--- src/rtl/servo_cmd_if.sv ---
// servo_cmd_if -- byte stream handshake from a UART receiver into servo_cmd.
//   rx_data  : received byte
//   rx_valid : rx_data is valid
//   rx_ready : consumer can accept a byte (transfer when valid && ready on clk)
// Modports: master = byte source, slave = servo_cmd.
interface servo_cmd_if;
  logic [7:0] rx_data;
  logic       rx_valid;
  logic       rx_ready;

  modport master (output rx_data, output rx_valid, input rx_ready);
  modport slave  (input rx_data, input rx_valid, output rx_ready);
endinterface

--- src/rtl/servo_cmd.sv ---
// servo_cmd -- parses 3-byte angle frames (0xA5, A, ~A) and drives the duty and
// period values of a servo PWM stage, updating duty once per servo frame.
//
// Ports:
//   clk        : system clock, rising edge
//   rst_n      : asynchronous active-low reset
//   rx         : byte stream handshake (servo_cmd_if.slave)
//   duty_cycle : PWM high time in clock cycles
//   period     : PWM counter terminal value (constant PERIOD_CYC-1)
//   angle      : last accepted angle, 0..180
//   frame_err  : one-cycle pulse on a rejected or timed-out frame
//
// Build option: define SERVO_SLEW_LIMIT_EN to limit the duty change per frame
// tick to SLEW_STEP cycles; otherwise duty jumps straight to the target.
module servo_cmd #(
  parameter int unsigned CLK_HZ     = 25000000,
  parameter int unsigned MIN_US     = 1000,
  parameter int unsigned MAX_US     = 2000,
  parameter int unsigned PERIOD_US  = 20000,
  parameter int unsigned SLEW_STEP  = 250,
  parameter int unsigned BYTE_TO_US = 1000
) (
  input  logic               clk,
  input  logic               rst_n,
  servo_cmd_if.slave         rx,
  output logic [31:0]        duty_cycle,
  output logic [31:0]        period,
  output logic [7:0]         angle,
  output logic               frame_err
);

  localparam int unsigned MHZ        = CLK_HZ / 1000000;
  localparam int unsigned MIN_CYC    = MHZ * MIN_US;
  localparam int unsigned MAX_CYC    = MHZ * MAX_US;
  localparam int unsigned STEP       = (MAX_CYC - MIN_CYC) / 180;
  localparam int unsigned PERIOD_CYC = MHZ * PERIOD_US;
  localparam int unsigned TO_CYC     = MHZ * BYTE_TO_US;
  localparam int unsigned MID_CYC    = MIN_CYC + 90 * STEP;
  localparam int unsigned SPAN       = 180 * STEP;

  // Without slew limiting, any limit covering the full duty span reduces the
  // shared stepping logic to a direct jump onto the target.
`ifdef SERVO_SLEW_LIMIT_EN
  localparam int unsigned STEP_LIM = SLEW_STEP;
`else
  localparam int unsigned STEP_LIM = (SLEW_STEP > SPAN) ? SLEW_STEP : SPAN;
`endif

  typedef enum logic [1:0] {IDLE, ANGLE, CHECK, APPLY} state_t;

  state_t      state, state_next;
  logic        accept;
  logic        timeout;
  logic        err_set;
  logic        latch_a;
  logic        do_apply;
  logic [7:0]  a_q;
  logic [31:0] to_cnt;
  logic [31:0] tick_cnt;
  logic        tick;
  logic [31:0] target;
  logic [31:0] duty_next;

  assign rx.rx_ready = (state != APPLY);
  assign accept      = rx.rx_valid && rx.rx_ready;
  assign timeout     = (to_cnt == TO_CYC - 1);
  assign tick        = (tick_cnt == PERIOD_CYC - 1);
  assign period      = PERIOD_CYC - 1;

  always_ff @(posedge clk or negedge rst_n) begin
    if (!rst_n) state <= IDLE;
    else        state <= state_next;
  end

  always_comb begin
    state_next = state;
    err_set    = 1'b0;
    latch_a    = 1'b0;
    do_apply   = 1'b0;
    case (state)
      IDLE: begin
        if (accept && rx.rx_data == 8'hA5) state_next = ANGLE;
      end
      ANGLE: begin
        if (accept) begin
          latch_a    = 1'b1;
          state_next = CHECK;
        end else if (timeout) begin
          err_set    = 1'b1;
          state_next = IDLE;
        end
      end
      CHECK: begin
        if (accept) begin
          if (rx.rx_data == ~a_q && a_q <= 8'd180) begin
            state_next = APPLY;
          end else begin
            err_set    = 1'b1;
            state_next = IDLE;
          end
        end else if (timeout) begin
          err_set    = 1'b1;
          state_next = IDLE;
        end
      end
      APPLY: begin
        do_apply   = 1'b1;
        state_next = IDLE;
      end
      default: state_next = IDLE;
    endcase
  end

  // Move duty toward target by at most STEP_LIM cycles.
  always_comb begin
    duty_next = target;
    if (target > duty_cycle) begin
      if (target - duty_cycle > STEP_LIM) duty_next = duty_cycle + STEP_LIM;
    end else if (duty_cycle - target > STEP_LIM) begin
      duty_next = duty_cycle - STEP_LIM;
    end
  end

  always_ff @(posedge clk or negedge rst_n) begin
    if (!rst_n) begin
      to_cnt     <= '0;
      tick_cnt   <= '0;
      a_q        <= '0;
      angle      <= 8'd90;
      target     <= MID_CYC;
      duty_cycle <= MID_CYC;
      frame_err  <= 1'b0;
    end else begin
      frame_err <= err_set;
      tick_cnt  <= tick ? '0 : tick_cnt + 32'd1;

      // Inter-byte timer runs only while a frame is in progress.
      if (state == IDLE || accept) to_cnt <= '0;
      else if (state == ANGLE || state == CHECK) to_cnt <= to_cnt + 32'd1;

      if (latch_a) a_q <= rx.rx_data;

      if (do_apply) begin
        target <= MIN_CYC + {24'd0, a_q} * STEP;
        angle  <= a_q;
      end

      // duty sees the pre-APPLY target when both happen on the same edge.
      if (tick) duty_cycle <= duty_next;
    end
  end

endmodule

--- src/flat_wrapper.sv ---
// flat-port wrapper written by rule: the top's interface ports become plain ports
module servo_cmd_flat 
#(
  parameter int unsigned CLK_HZ     = 25000000,
  parameter int unsigned MIN_US     = 1000,
  parameter int unsigned MAX_US     = 2000,
  parameter int unsigned PERIOD_US  = 20000,
  parameter int unsigned SLEW_STEP  = 250,
  parameter int unsigned BYTE_TO_US = 1000
)
  (clk, rst_n, duty_cycle, period, angle, frame_err, rx_rx_data, rx_rx_valid, rx_rx_ready);
  servo_cmd_if rx_i ();
  input  logic clk;
  input  logic rst_n;
  output logic [31:0] duty_cycle;
  output logic [31:0] period;
  output logic [7:0] angle;
  output logic frame_err;
  input wire logic [$bits(rx_i.rx_data)-1:0] rx_rx_data;
  input wire logic [$bits(rx_i.rx_valid)-1:0] rx_rx_valid;
  output wire logic [$bits(rx_i.rx_ready)-1:0] rx_rx_ready;
  assign rx_i.rx_data = rx_rx_data;
  assign rx_i.rx_valid = rx_rx_valid;
  assign rx_rx_ready = rx_i.rx_ready;
  servo_cmd #(.CLK_HZ(CLK_HZ), .MIN_US(MIN_US), .MAX_US(MAX_US), .PERIOD_US(PERIOD_US), .SLEW_STEP(SLEW_STEP), .BYTE_TO_US(BYTE_TO_US)) u_core (.clk(clk), .rst_n(rst_n), .rx(rx_i), .duty_cycle(duty_cycle), .period(period), .angle(angle), .frame_err(frame_err));
endmodule
--- config.mk ---
export PLATFORM = ihp-sg13g2
export DESIGN_NAME = servo_cmd_flat
export DESIGN_NICKNAME = d
export VERILOG_FILES = /design/src/rtl/servo_cmd_if.sv /design/src/rtl/servo_cmd.sv /design/src/flat_wrapper.sv
export SDC_FILE = /design/constraint.sdc
export NUM_CORES = 1
export LEC_CHECK = 0
export ABC_AREA = 1
export BUFFER_PORTS_ARGS = -buffer_cell sg13g2_buf_2
export CELL_PAD_IN_SITES_DETAIL_PLACEMENT = 1
export CELL_PAD_IN_SITES_GLOBAL_PLACEMENT = 2
export CORE_MARGIN = 20
export CORE_UTILIZATION = 34
export DETAILED_ROUTE_END_ITERATION = 7
export PLACE_DENSITY_LB_ADDON = 0.2
export SLEW_MARGIN = 5
export SYNTH_ARGS = -nofsm -noshare
export SYNTH_HDL_FRONTEND = slang
export SYNTH_SLANG_ARGS = --single-unit
--- constraint.sdc ---
create_clock -name clk -period 2.3 [get_ports clk]
set_input_delay 0.115 -clock clk [delete_from_list [all_inputs] [get_ports clk]]
set_output_delay 0.115 -clock clk [all_outputs]
set_load 0.03 [all_outputs]
==> metrics.cfg, run 1 <==
[synth]
avgSynthCellArea_um2=12.5
synth_warnings=1
yosysMostFrequentCell=nand2_1
synthCells=1299
ys_ff_latch=127
ys.flop_type=dfrbpq_1
synth.distinct_cells=35
synth_area_leaders=dfrbpq_1, nand2_1, nor2_1, xnor2_1, inv_1
ys_seq_area_share_pct=38.5
synth_largest_area_cell=dfrbpq_1
synth_top_area_share_pct=38.5
synth_area_mm2=0.0162
ys_top_cells_by_count=nand2_1, inv_1, nor2_1

[place]
hpwlAfterDp_um=29600
dp.cells=1500
place_congestion=0.492
portBuffers=51

[outcome]
violations=fanout limit
status=finished with violations

[sta]
min_period_over_period_pct=96.4
slew_violations=0
max_slew.worst_pin.slew_ns=0.469
fin_crit_ns=2.22
hold_violations=0
max_slew_margin_pct=81.3
rsz0062_at_grt=yes
skew_ns=0.0148
setup_viol=0
max_clock_freq_ghz=0.451
fanout_violations=1
whs_ns=0.289

[flow_run]
maxCapViolCount=0

[floorplan]
ios=85
die_w_um=258
initial_utilization_pct=35.1
tap_cells=0
placementRows=56
die-height_um=258
coreArea_mm2=0.0461
dieArea_mm2=0.0666

[grt]
overflow=0
grt_util_all_layers_pct=7.24
grt_max_degree=17
antenna_found_initial=0
grt_pass1_vias=9488
grt_pass1_wl_um=57800

[worst_setup_path]
cp-end-kind=register
critPathMostFrequentCell=nand2_2
required_ns=2.54
crit_fanout=5
critPathSlowestCell=dfrbpq_2
crit_type=reg2reg
start_kind=register
crit_arrival_ns=2.46
path_cells=inv_1 -> nor2_1 -> nor2_2 -> nand2_2 -> nor3_2 -> nand2_2 -> nand2_2 -> nand2_2 -> nand2_2 -> nand2_2 -> nor2b_2 -> nand2_2 -> nand2_1 -> nand2_1 -> nor3_2 -> nand2_1 -> nor2_2 -> nand3_1 -> buf_4 -> nand2_2 -> nand2_2 -> buf_8 -> o21ai_1 -> nand2_1
slowest_delay_ns=0.19

[routing]
via_per_inst=5.45
num_vias=8808
drtIter0Drc=263
wl_metal3_um=16600
firstDrtPassIters=4
wire_per_inst_um=23.3
wl_metal2_um=20800
route.metal4.wl_um=352
postRouteAntennaNets=0
drcViolationCount=0
wl_um=37700

[power_and_ir_drop]
comb_power_share_pct=41.6
switchingPower_mw=3.70
p_int_mw=7.38
clkPwrFrac_pct=26.2
power.density_mw_per_mm2=542
leakage_nw=1560
seqPwrFrac_pct=32.2
peakVddDrop_mv=13.5
power_mw=11.1
p_sw_share_pct=33.4

[clock_network]
cts_sinks=127
cts_tree=built
clk_pin_slew_worst_paths_ns=0.03
cts_root_buffer=buf_8
clock_latency_ns=0.37
htree_levels=5
cts_made_buffers=49
cts_max_path_buffers=3

[final_layout]
diodes=0
nets=1627
drive_gt1_share_pct=19.1
fin_cells=1615
syn2layout_area_growth_pct=26.3
final_util_pct=44.3

[hold_path]
hp-class=reg2reg

[cell families (layout without fill, tap and decap cells)]
family / Yosys count / count (layout) / share of synthesized area [%]
xor gates and xnor gates: 103 / 103 / 9.24
AOI/OAI and AO/OA: 168 / 168 / 9.76
and+or+nand+nor: 632 / 632 / 32.2
DFF: 127 / 127 / 38.5
other: 2 / 33 / 0.0898
muxes: 1 / 1 / 0.112
buffers and inverters: 266 / 551 / 10.1
[worst paths after layout]
| check | end | slack, ns | start | cells after the start |
|---|---|---|---|---|
| setup / recovery | u_core.duty_cycle[9] | 0.08 | u_core.target[5] | 24 |
| setup reg to reg | u_core.duty_cycle[9] | 0.08 | u_core.target[5] | 24 |
| hold reg to reg | u_core.tick_cnt[2] | 0.29 | u_core.tick_cnt[2] | 1 |
| min in group asynchronous | u_core.angle[5] | 0.38 | rst_n | 2 |
| hold / removal | u_core.tick_cnt[2] | 0.29 | u_core.tick_cnt[2] | 1 |
| max in group asynchronous | u_core.tick_cnt[22] | 1.20 | rst_n | 5 |
[power by group through the flow]
stage | clock, mW | combinational, mW | sequential (mW)
finish | 2.90 | 4.61 | 3.57
global route | 3.06 | 5.18 | 3.61
CTS | 2.95 | 4.20 | 3.53
detailed placement | 0 | 4.15 | 3.55
global placement | 0 | 4.11 | 3.55
floorplan | 0 | 3.03 | 3.46
[routing by layer]
metal	vias up	part of all wire [%]	track usage (%)
Metal3	43	44	12.1
Metal1	4829	-	-
Metal2	3936	55	17.4
Metal4	0	0.93	0.0850
Metal5	-	0	0
[layout make-up]
| cell class | instances | area [µm²] |
|---|---|---|
| clock buffers | 49 | 1500 |
| multi-input cells | 904 | 8740 |
| repair buffers | 309 | 2580 |
| tie cells | 33 | 240 |
| inverters | 192 | 1100 |
| fillers | 3406 | 25700 |
| flip-flops and latches | 127 | 6270 |
| clock inverters | 1 | 5.44 |
[through the flow]
stage | setup WS [ns] | cell area, µm² | setup TNS (ns)
6_report | 0.0827 | 20400 | 0
2_1_floorplan | 0.0904 | 16400 | 0
5_1_grt | -0.126 | 20400 | -1.42
3_3_place_gp | -0.0160 | 17700 | -0.0204
4_1_cts | 0.000946 | 19400 | 0
3_5_place_dp | -0.0541 | 17700 | -0.495
[flip-flops by register name, summed over array words and instances, names as in the netlist]
register           cells
u_core.tick_cnt       32
u_core.state           2
u_core.duty_cycle     31
u_core.to_cnt         32
u_core.a_q             8
u_core.frame_err       1
u_core.target         13
u_core.angle           8
[what timing repair did]
action	in CTS	in global routing
setup endpoints to repair	22	41
hold buffers	10	1
setup buffers	1	53
gates resized for setup	8	170
hold endpoints to repair	11	1
pin swaps	1	55
[worst max-delay path: cells and delay by family, from the launching register on]
family          cells  cell delay (ns)
simple gates       20             1.52
flops               1             0.19
buf+inv             3             0.28
compound gates      1             0.09
[layout by cell type, fill, tap and decap left out, types with 48 or more instances in the layout]
master / n
nand2_2: 48
nor2_1: 134
buf_1: 217
dfrbpq_1: 102
nor3_1: 58
nor2_2: 55
o21ai_1: 70
a21oi_1: 67
buf_2: 73
inv_1: 169
nand2_1: 157
nand3_1: 67
xnor2_1: 78
No activity file was read; power rests on OpenSTA's default activity.
==> inputs of run 2 (changes only) <==
==> constraint.sdc (replaced) <==
create_clock -name clk -period 2 [get_ports clk]
set_input_delay 0.1 -clock clk [delete_from_list [all_inputs] [get_ports clk]]
set_output_delay 0.1 -clock clk [all_outputs]
set_load 0.03 [all_outputs]
==> metrics.cfg, run 2 (same netlist as run 1, synthesis figures left out) <==
[sta]
setup_ws_ns=-0.276
fin_crit_ns=2.28
max_clock_freq_ghz=0.439
rsz0062_at_grt=yes
max_slew.worst_pin.slew_ns=0.392
skew_ns=0.0153
hold_violations=0
setup_viol=37
whs_ns=0.0607
min_period_over_period_pct=114
max_slew_margin_pct=84.4
slew_violations=0
fanout_violations=1

[power_and_ir_drop]
power_mw=13.8
power.density_mw_per_mm2=612
peakVddDrop_mv=19.8
leakage_nw=1400

[place]
place_congestion=0.503
hpwlAfterDp_um=31100
post_dp_cell_area_mm2=0.0189
portBuffers=51
preCtsSetupSlack_ns=-0.330

[worst_setup_path]
slowest_delay_ns=0.22
timing.critical_path.buf_inv=6
critPathMostFrequentCell=nor2_2
cp-end-kind=register
path_cells=inv_8 -> buf_8 -> nor2_2 -> nand2_2 -> nor2_2 -> inv_2 -> o21ai_1 -> nand2_2 -> buf_1 -> nor2_2 -> nand2_2 -> nor2_2 -> nor2_2 -> nand2_2 -> nand3_1 -> nor2_2 -> inv_2 -> nor2_2 -> nand2_2 -> nor2_2 -> nand3_1 -> buf_2 -> a22oi_1 -> o21ai_1
crit_type=reg2reg
crit_arrival_ns=2.53
cpLargestDelayFamily=simple AND/OR/NAND/NOR gates
required_ns=2.25
critPathSlowestCell=dfrbpq_2
crit_fanout=3
start_kind=register

[routing]
postRouteAntennaNets=0
num_vias=9898
wl_metal2_um=23300
drtIter0Drc=368
via_per_inst=5.35
wl_um=41900
wl_metal3_um=17700
firstDrtPassIters=4
drcViolationCount=0
route.metal4.wl_um=938
wire_per_inst_um=22.7

[clock_network]
cts_tree=built
clock_latency_ns=0.38
clk_pin_slew_worst_paths_ns=0.03
cts_root_buffer=buf_8
cts_made_buffers=49
htree_levels=5
cts_sinks=127
cts_max_path_buffers=3

[floorplan]
initial_utilization_pct=35.1
die_w_um=258
dieArea_mm2=0.0666
ios=85
tap_cells=0
die-height_um=258
coreArea_mm2=0.0461
placementRows=56

[final_layout]
nets=1860
diodes=0
syn2layout_area_growth_pct=39.4
reg_top3=u_core.tick_cnt: 32 flops, u_core.to_cnt: 32 flops, u_core.duty_cycle: 31 flops
mostFrequentLayoutCell=buf_1
drive_gt1_share_pct=21.8
final_cell_mix=buf_1, inv_1, nand2_1
stdcell_area_mm2=0.0225

[grt]
grt_pass1_wl_um=64800
overflow=0
antenna_found_initial=0
grt_pass1_vias=10454
grt_max_degree=17
grt_util_all_layers_pct=8.14

[flow_run]
maxCapViolCount=0

[outcome]
status=finished with violations
violations=fanout limit, setup timing

[hold_path]
hp-class=in2async

[run 2: cell count changes in the layout (fill, tap and decap cells not counted), sizes merged]
cell	previous run	this run
buf	347	584
dlygate4sd3	11	10
[run 2: final cells by class]
class,count,area (µm²)
Fill cell,3497,23600
Clock inverter,1,5.44
Inverter,192,1130
Timing Repair Buffer,542,4370
Tie cell,33,240
Clock buffer,52,1530
Sequential cell,127,6280
Multi-Input combinational cell,904,8990
[run 2: metrics by stage]
| step | TNS, ns | cells | utilization [%] |
|---|---|---|---|
| floorplan | -0.845 | 1330 | - |
| global placement | -6.44 | 1635 | 41.1 |
| detailed placement | -7.22 | 1635 | 41.1 |
| CTS | -2.96 | 1793 | 47.1 |
| global route | -13.01 | 1851 | 48.9 |
| finish | -5.38 | 1851 | 48.9 |
[run 2: final timing paths]
| kind | startpoint | to | slack, ns | cells past startpoint |
|---|---|---|---|---|
| max | u_core.duty_cycle[3] | u_core.duty_cycle[28] | -0.28 | 24 |
| min | rst_n | u_core.duty_cycle[15] | 0.06 | 1 |
| max reg2reg | u_core.duty_cycle[3] | u_core.duty_cycle[28] | -0.28 | 24 |
| min reg2reg | u_core.tick_cnt[21] | u_core.tick_cnt[21] | 0.29 | 1 |
| max in group asynchronous | rst_n | u_core.target[9] | 1.27 | 4 |
| min in group clk | u_core.tick_cnt[21] | u_core.tick_cnt[21] | 0.29 | 1 |
[run 2: per-layer routing]
layer	vias to the layer above	GRT usage, %	share of wire, %
Metal5	-	0	0
Metal1	5294	-	-
Metal4	0	0.190	2.2
Metal3	124	12.9	42
Metal2	4480	20.3	56
[run 2: repair_timing]
action,4_1_cts,5_1_grt
setup buffers,100,73
resized for setup,104,109
endpoints found under the setup margin,41,52
hold endpoints to repair,11,0
hold buffers,10,0
pin swaps,61,63
[run 2: power breakdown]
| part | total (mW) | internal [mW] | switching, mW |
|---|---|---|---|
| sequential | 4.06 | 3.87 | 0.182 |
| clock | 3.39 | 2.39 | 1.01 |
| combinational | 6.35 | 2.87 | 3.48 |
| total | 13.8 | 9.13 | 4.67 |
==> inputs of run 3 (changes only) <==
--- a/config.mk
+++ b/config.mk
@@ -9,6 +9,7 @@
 export BUFFER_PORTS_ARGS = -buffer_cell sg13g2_buf_2
 export CELL_PAD_IN_SITES_DETAIL_PLACEMENT = 1
 export CELL_PAD_IN_SITES_GLOBAL_PLACEMENT = 2
+export CORE_ASPECT_RATIO = 1.75
 export CORE_MARGIN = 20
 export CORE_UTILIZATION = 34
 export DETAILED_ROUTE_END_ITERATION = 7
==> metrics.cfg, run 3 (same netlist as run 1, synthesis figures left out) <==
[floorplan]
placementRows=75
dieArea_mm2=0.0673
coreArea_mm2=0.0467
ios=85
die_w_um=205
initial_utilization_pct=34.7
tap_cells=0
die-height_um=329

[final_layout]
ff_latch_area_mm2=0.00627
nets=1851
final_cell_mix=buf_1, inv_1, nand2_1
multiInputGateArea_mm2=0.00886
syn2layout_area_growth_pct=42.7
fin_cells=1844
n_fill_cell=3478
diodes=0
reg_top3=u_core.tick_cnt: 32 flops, u_core.to_cnt: 32 flops, u_core.duty_cycle: 31 flops
drive_gt1_share_pct=19.8
mostFrequentLayoutCell=buf_1

[grt]
overflow=0
antenna_found_initial=0
grt_util_all_layers_pct=8.69
grt_pass1_vias=10278
grt_pass1_wl_um=68200
grt_max_degree=17

[hold_path]
hp-class=in2reg
min_from=rx_rx_data[1]

[sta]
max_slew.worst_pin.slew_ns=0.276
fanout_violations=1
rsz0062_at_grt=yes
setup_viol=44
setup_ws_ns=-0.329
min_period_over_period_pct=116
fin_crit_ns=2.33
max_clock_freq_ghz=0.429
slew_violations=0
fin_tns_setup_ns=-8.14
max_slew_margin_pct=89.0
whs_ns=0.0299
hold_violations=0
skew_ns=0.0162

[routing]
wl_metal3_um=15600
wl_um=43400
num_vias=9844
route.metal4.wl_um=949
drtIter0Drc=452
wl_metal2_um=26800
postRouteAntennaNets=0
via_per_inst=5.34
drcViolationCount=0
wire_per_inst_um=23.5
firstDrtPassIters=5

[worst_setup_path]
crit_arrival_ns=2.50
cpLargestDelayFamily=simple AND/OR/NAND/NOR gates
crit_start=u_core.tick_cnt[0]
reg2reg_depth=18
endpoint=u_core.tick_cnt[31]
worst-r2r-setup-slack_ns=-0.33
start_kind=register
path_cells=nand2_2 -> nor3_2 -> nand4_1 -> buf_2 -> nor3_2 -> buf_1 -> nand4_1 -> buf_4 -> nor3_2 -> nand4_1 -> nor3_2 -> nand3_1 -> nor3_2 -> nand3_1 -> nor2_2 -> nand3_1 -> nand2_1 -> nand2_1
crit_fanout=4
crit_cells=18
r2r_start=u_core.tick_cnt[0]
slowest_delay_ns=0.18
timing.critical_path.buf_inv=3
required_ns=2.17
timing.rr.end=u_core.tick_cnt[31]
cp-end-kind=register
crit_type=reg2reg
critPathMostFrequentCell=nor3_2
critPathSlowestCell=dfrbpq_2

[power_and_ir_drop]
leakage_nw=1420
peakVddDrop_mv=12.6
seqPwrFrac_pct=26.7
comb_power_share_pct=42.0
power.density_mw_per_mm2=659
p_int_mw=10.4
switchingPower_mw=4.81
clkPwrFrac_pct=31.3
p_sw_share_pct=31.6

[clock_network]
cts_made_buffers=49
cts_sinks=127
clock_latency_ns=0.30
cts_tree=built
cts_max_path_buffers=3
htree_levels=5
cts_root_buffer=buf_16
clk_pin_slew_worst_paths_ns=0.02

[place]
hpwlAfterDp_um=33400
preCtsSetupSlack_ns=-0.416
portBuffers=51
dp.cells=1669
place_congestion=0.514

[outcome]
violations=fanout limit, setup timing
status=finished with violations

[flow_run]
maxCapViolCount=0

==> run 3: worst min path at each step <==
stage	endpoint	slack, ns	cells after the start
2_1_floorplan	u_core.a_q[0]	0.20	0
3_3_place_gp	u_core.tick_cnt[4]	0.28	1
3_5_place_dp	u_core.tick_cnt[4]	0.28	1
4_1_cts	u_core.a_q[1]	0.004	3
5_1_grt	u_core.a_q[1]	0.01	3
6_report	u_core.a_q[1]	0.03	3
==> run 3: final cells by class <==
| type | instances | share of cell area, % |
|---|---|---|
| Sequential cell | 127 | 27.2 |
| Timing Repair Buffer | 533 | 18.7 |
| Clock buffer | 54 | 9.79 |
| Clock inverter | 1 | 0.0236 |
| Inverter | 192 | 4.85 |
| Multi-Input combinational cell | 904 | 38.4 |
| Tie cell | 33 | 1.04 |
==> run 3: what timing repair did <==
action	CTS	global route
hold buffers	5	0
gates resized for setup	97	87
pin swaps	48	62
hold endpoints to repair	5	0
setup buffers	104	44
setup endpoints to repair	41	60
==> run 3: power by group through the flow <==
stage	Sequential (mW)	Clock, mW	Combinational [mW]
after floorplan	3.99	0	3.55
after global placement	4.05	0	5.48
after detailed placement	4.06	0	5.56
after CTS	4.06	4.80	6.06
after global routing	4.09	4.95	7.15
final	4.06	4.75	6.39
==> run 3: per-stage QoR <==
step / utilization (%) / instance area (µm²) / power, mW
detailed placement: 41.1 / 19200 / 9.62
global route: 49.5 / 23100 / 16.2
finish: 49.5 / 23100 / 15.2
CTS: 48.5 / 22600 / 14.9
floorplan: - / 16600 / 7.54
global placement: 41.1 / 19200 / 9.53
==> run 3: per-layer routing <==
| layer | GRT usage (%) | share of wire (%) | up-vias |
|---|---|---|---|
| Metal1 | - | - | 5287 |
| Metal2 | 25.0 | 62 | 4421 |
| Metal5 | 0 | 0 | - |
| Metal4 | 0.0261 | 2.2 | 0 |
| Metal3 | 11.3 | 36 | 136 |
==> run 3: worst reg2reg max path: cells and delay by family (launching register included) <==
| family | cells | stage delay (ns) |
|---|---|---|
| buf+inv | 3 | 0.33 |
| simple gates | 15 | 1.70 |
| flops | 1 | 0.18 |
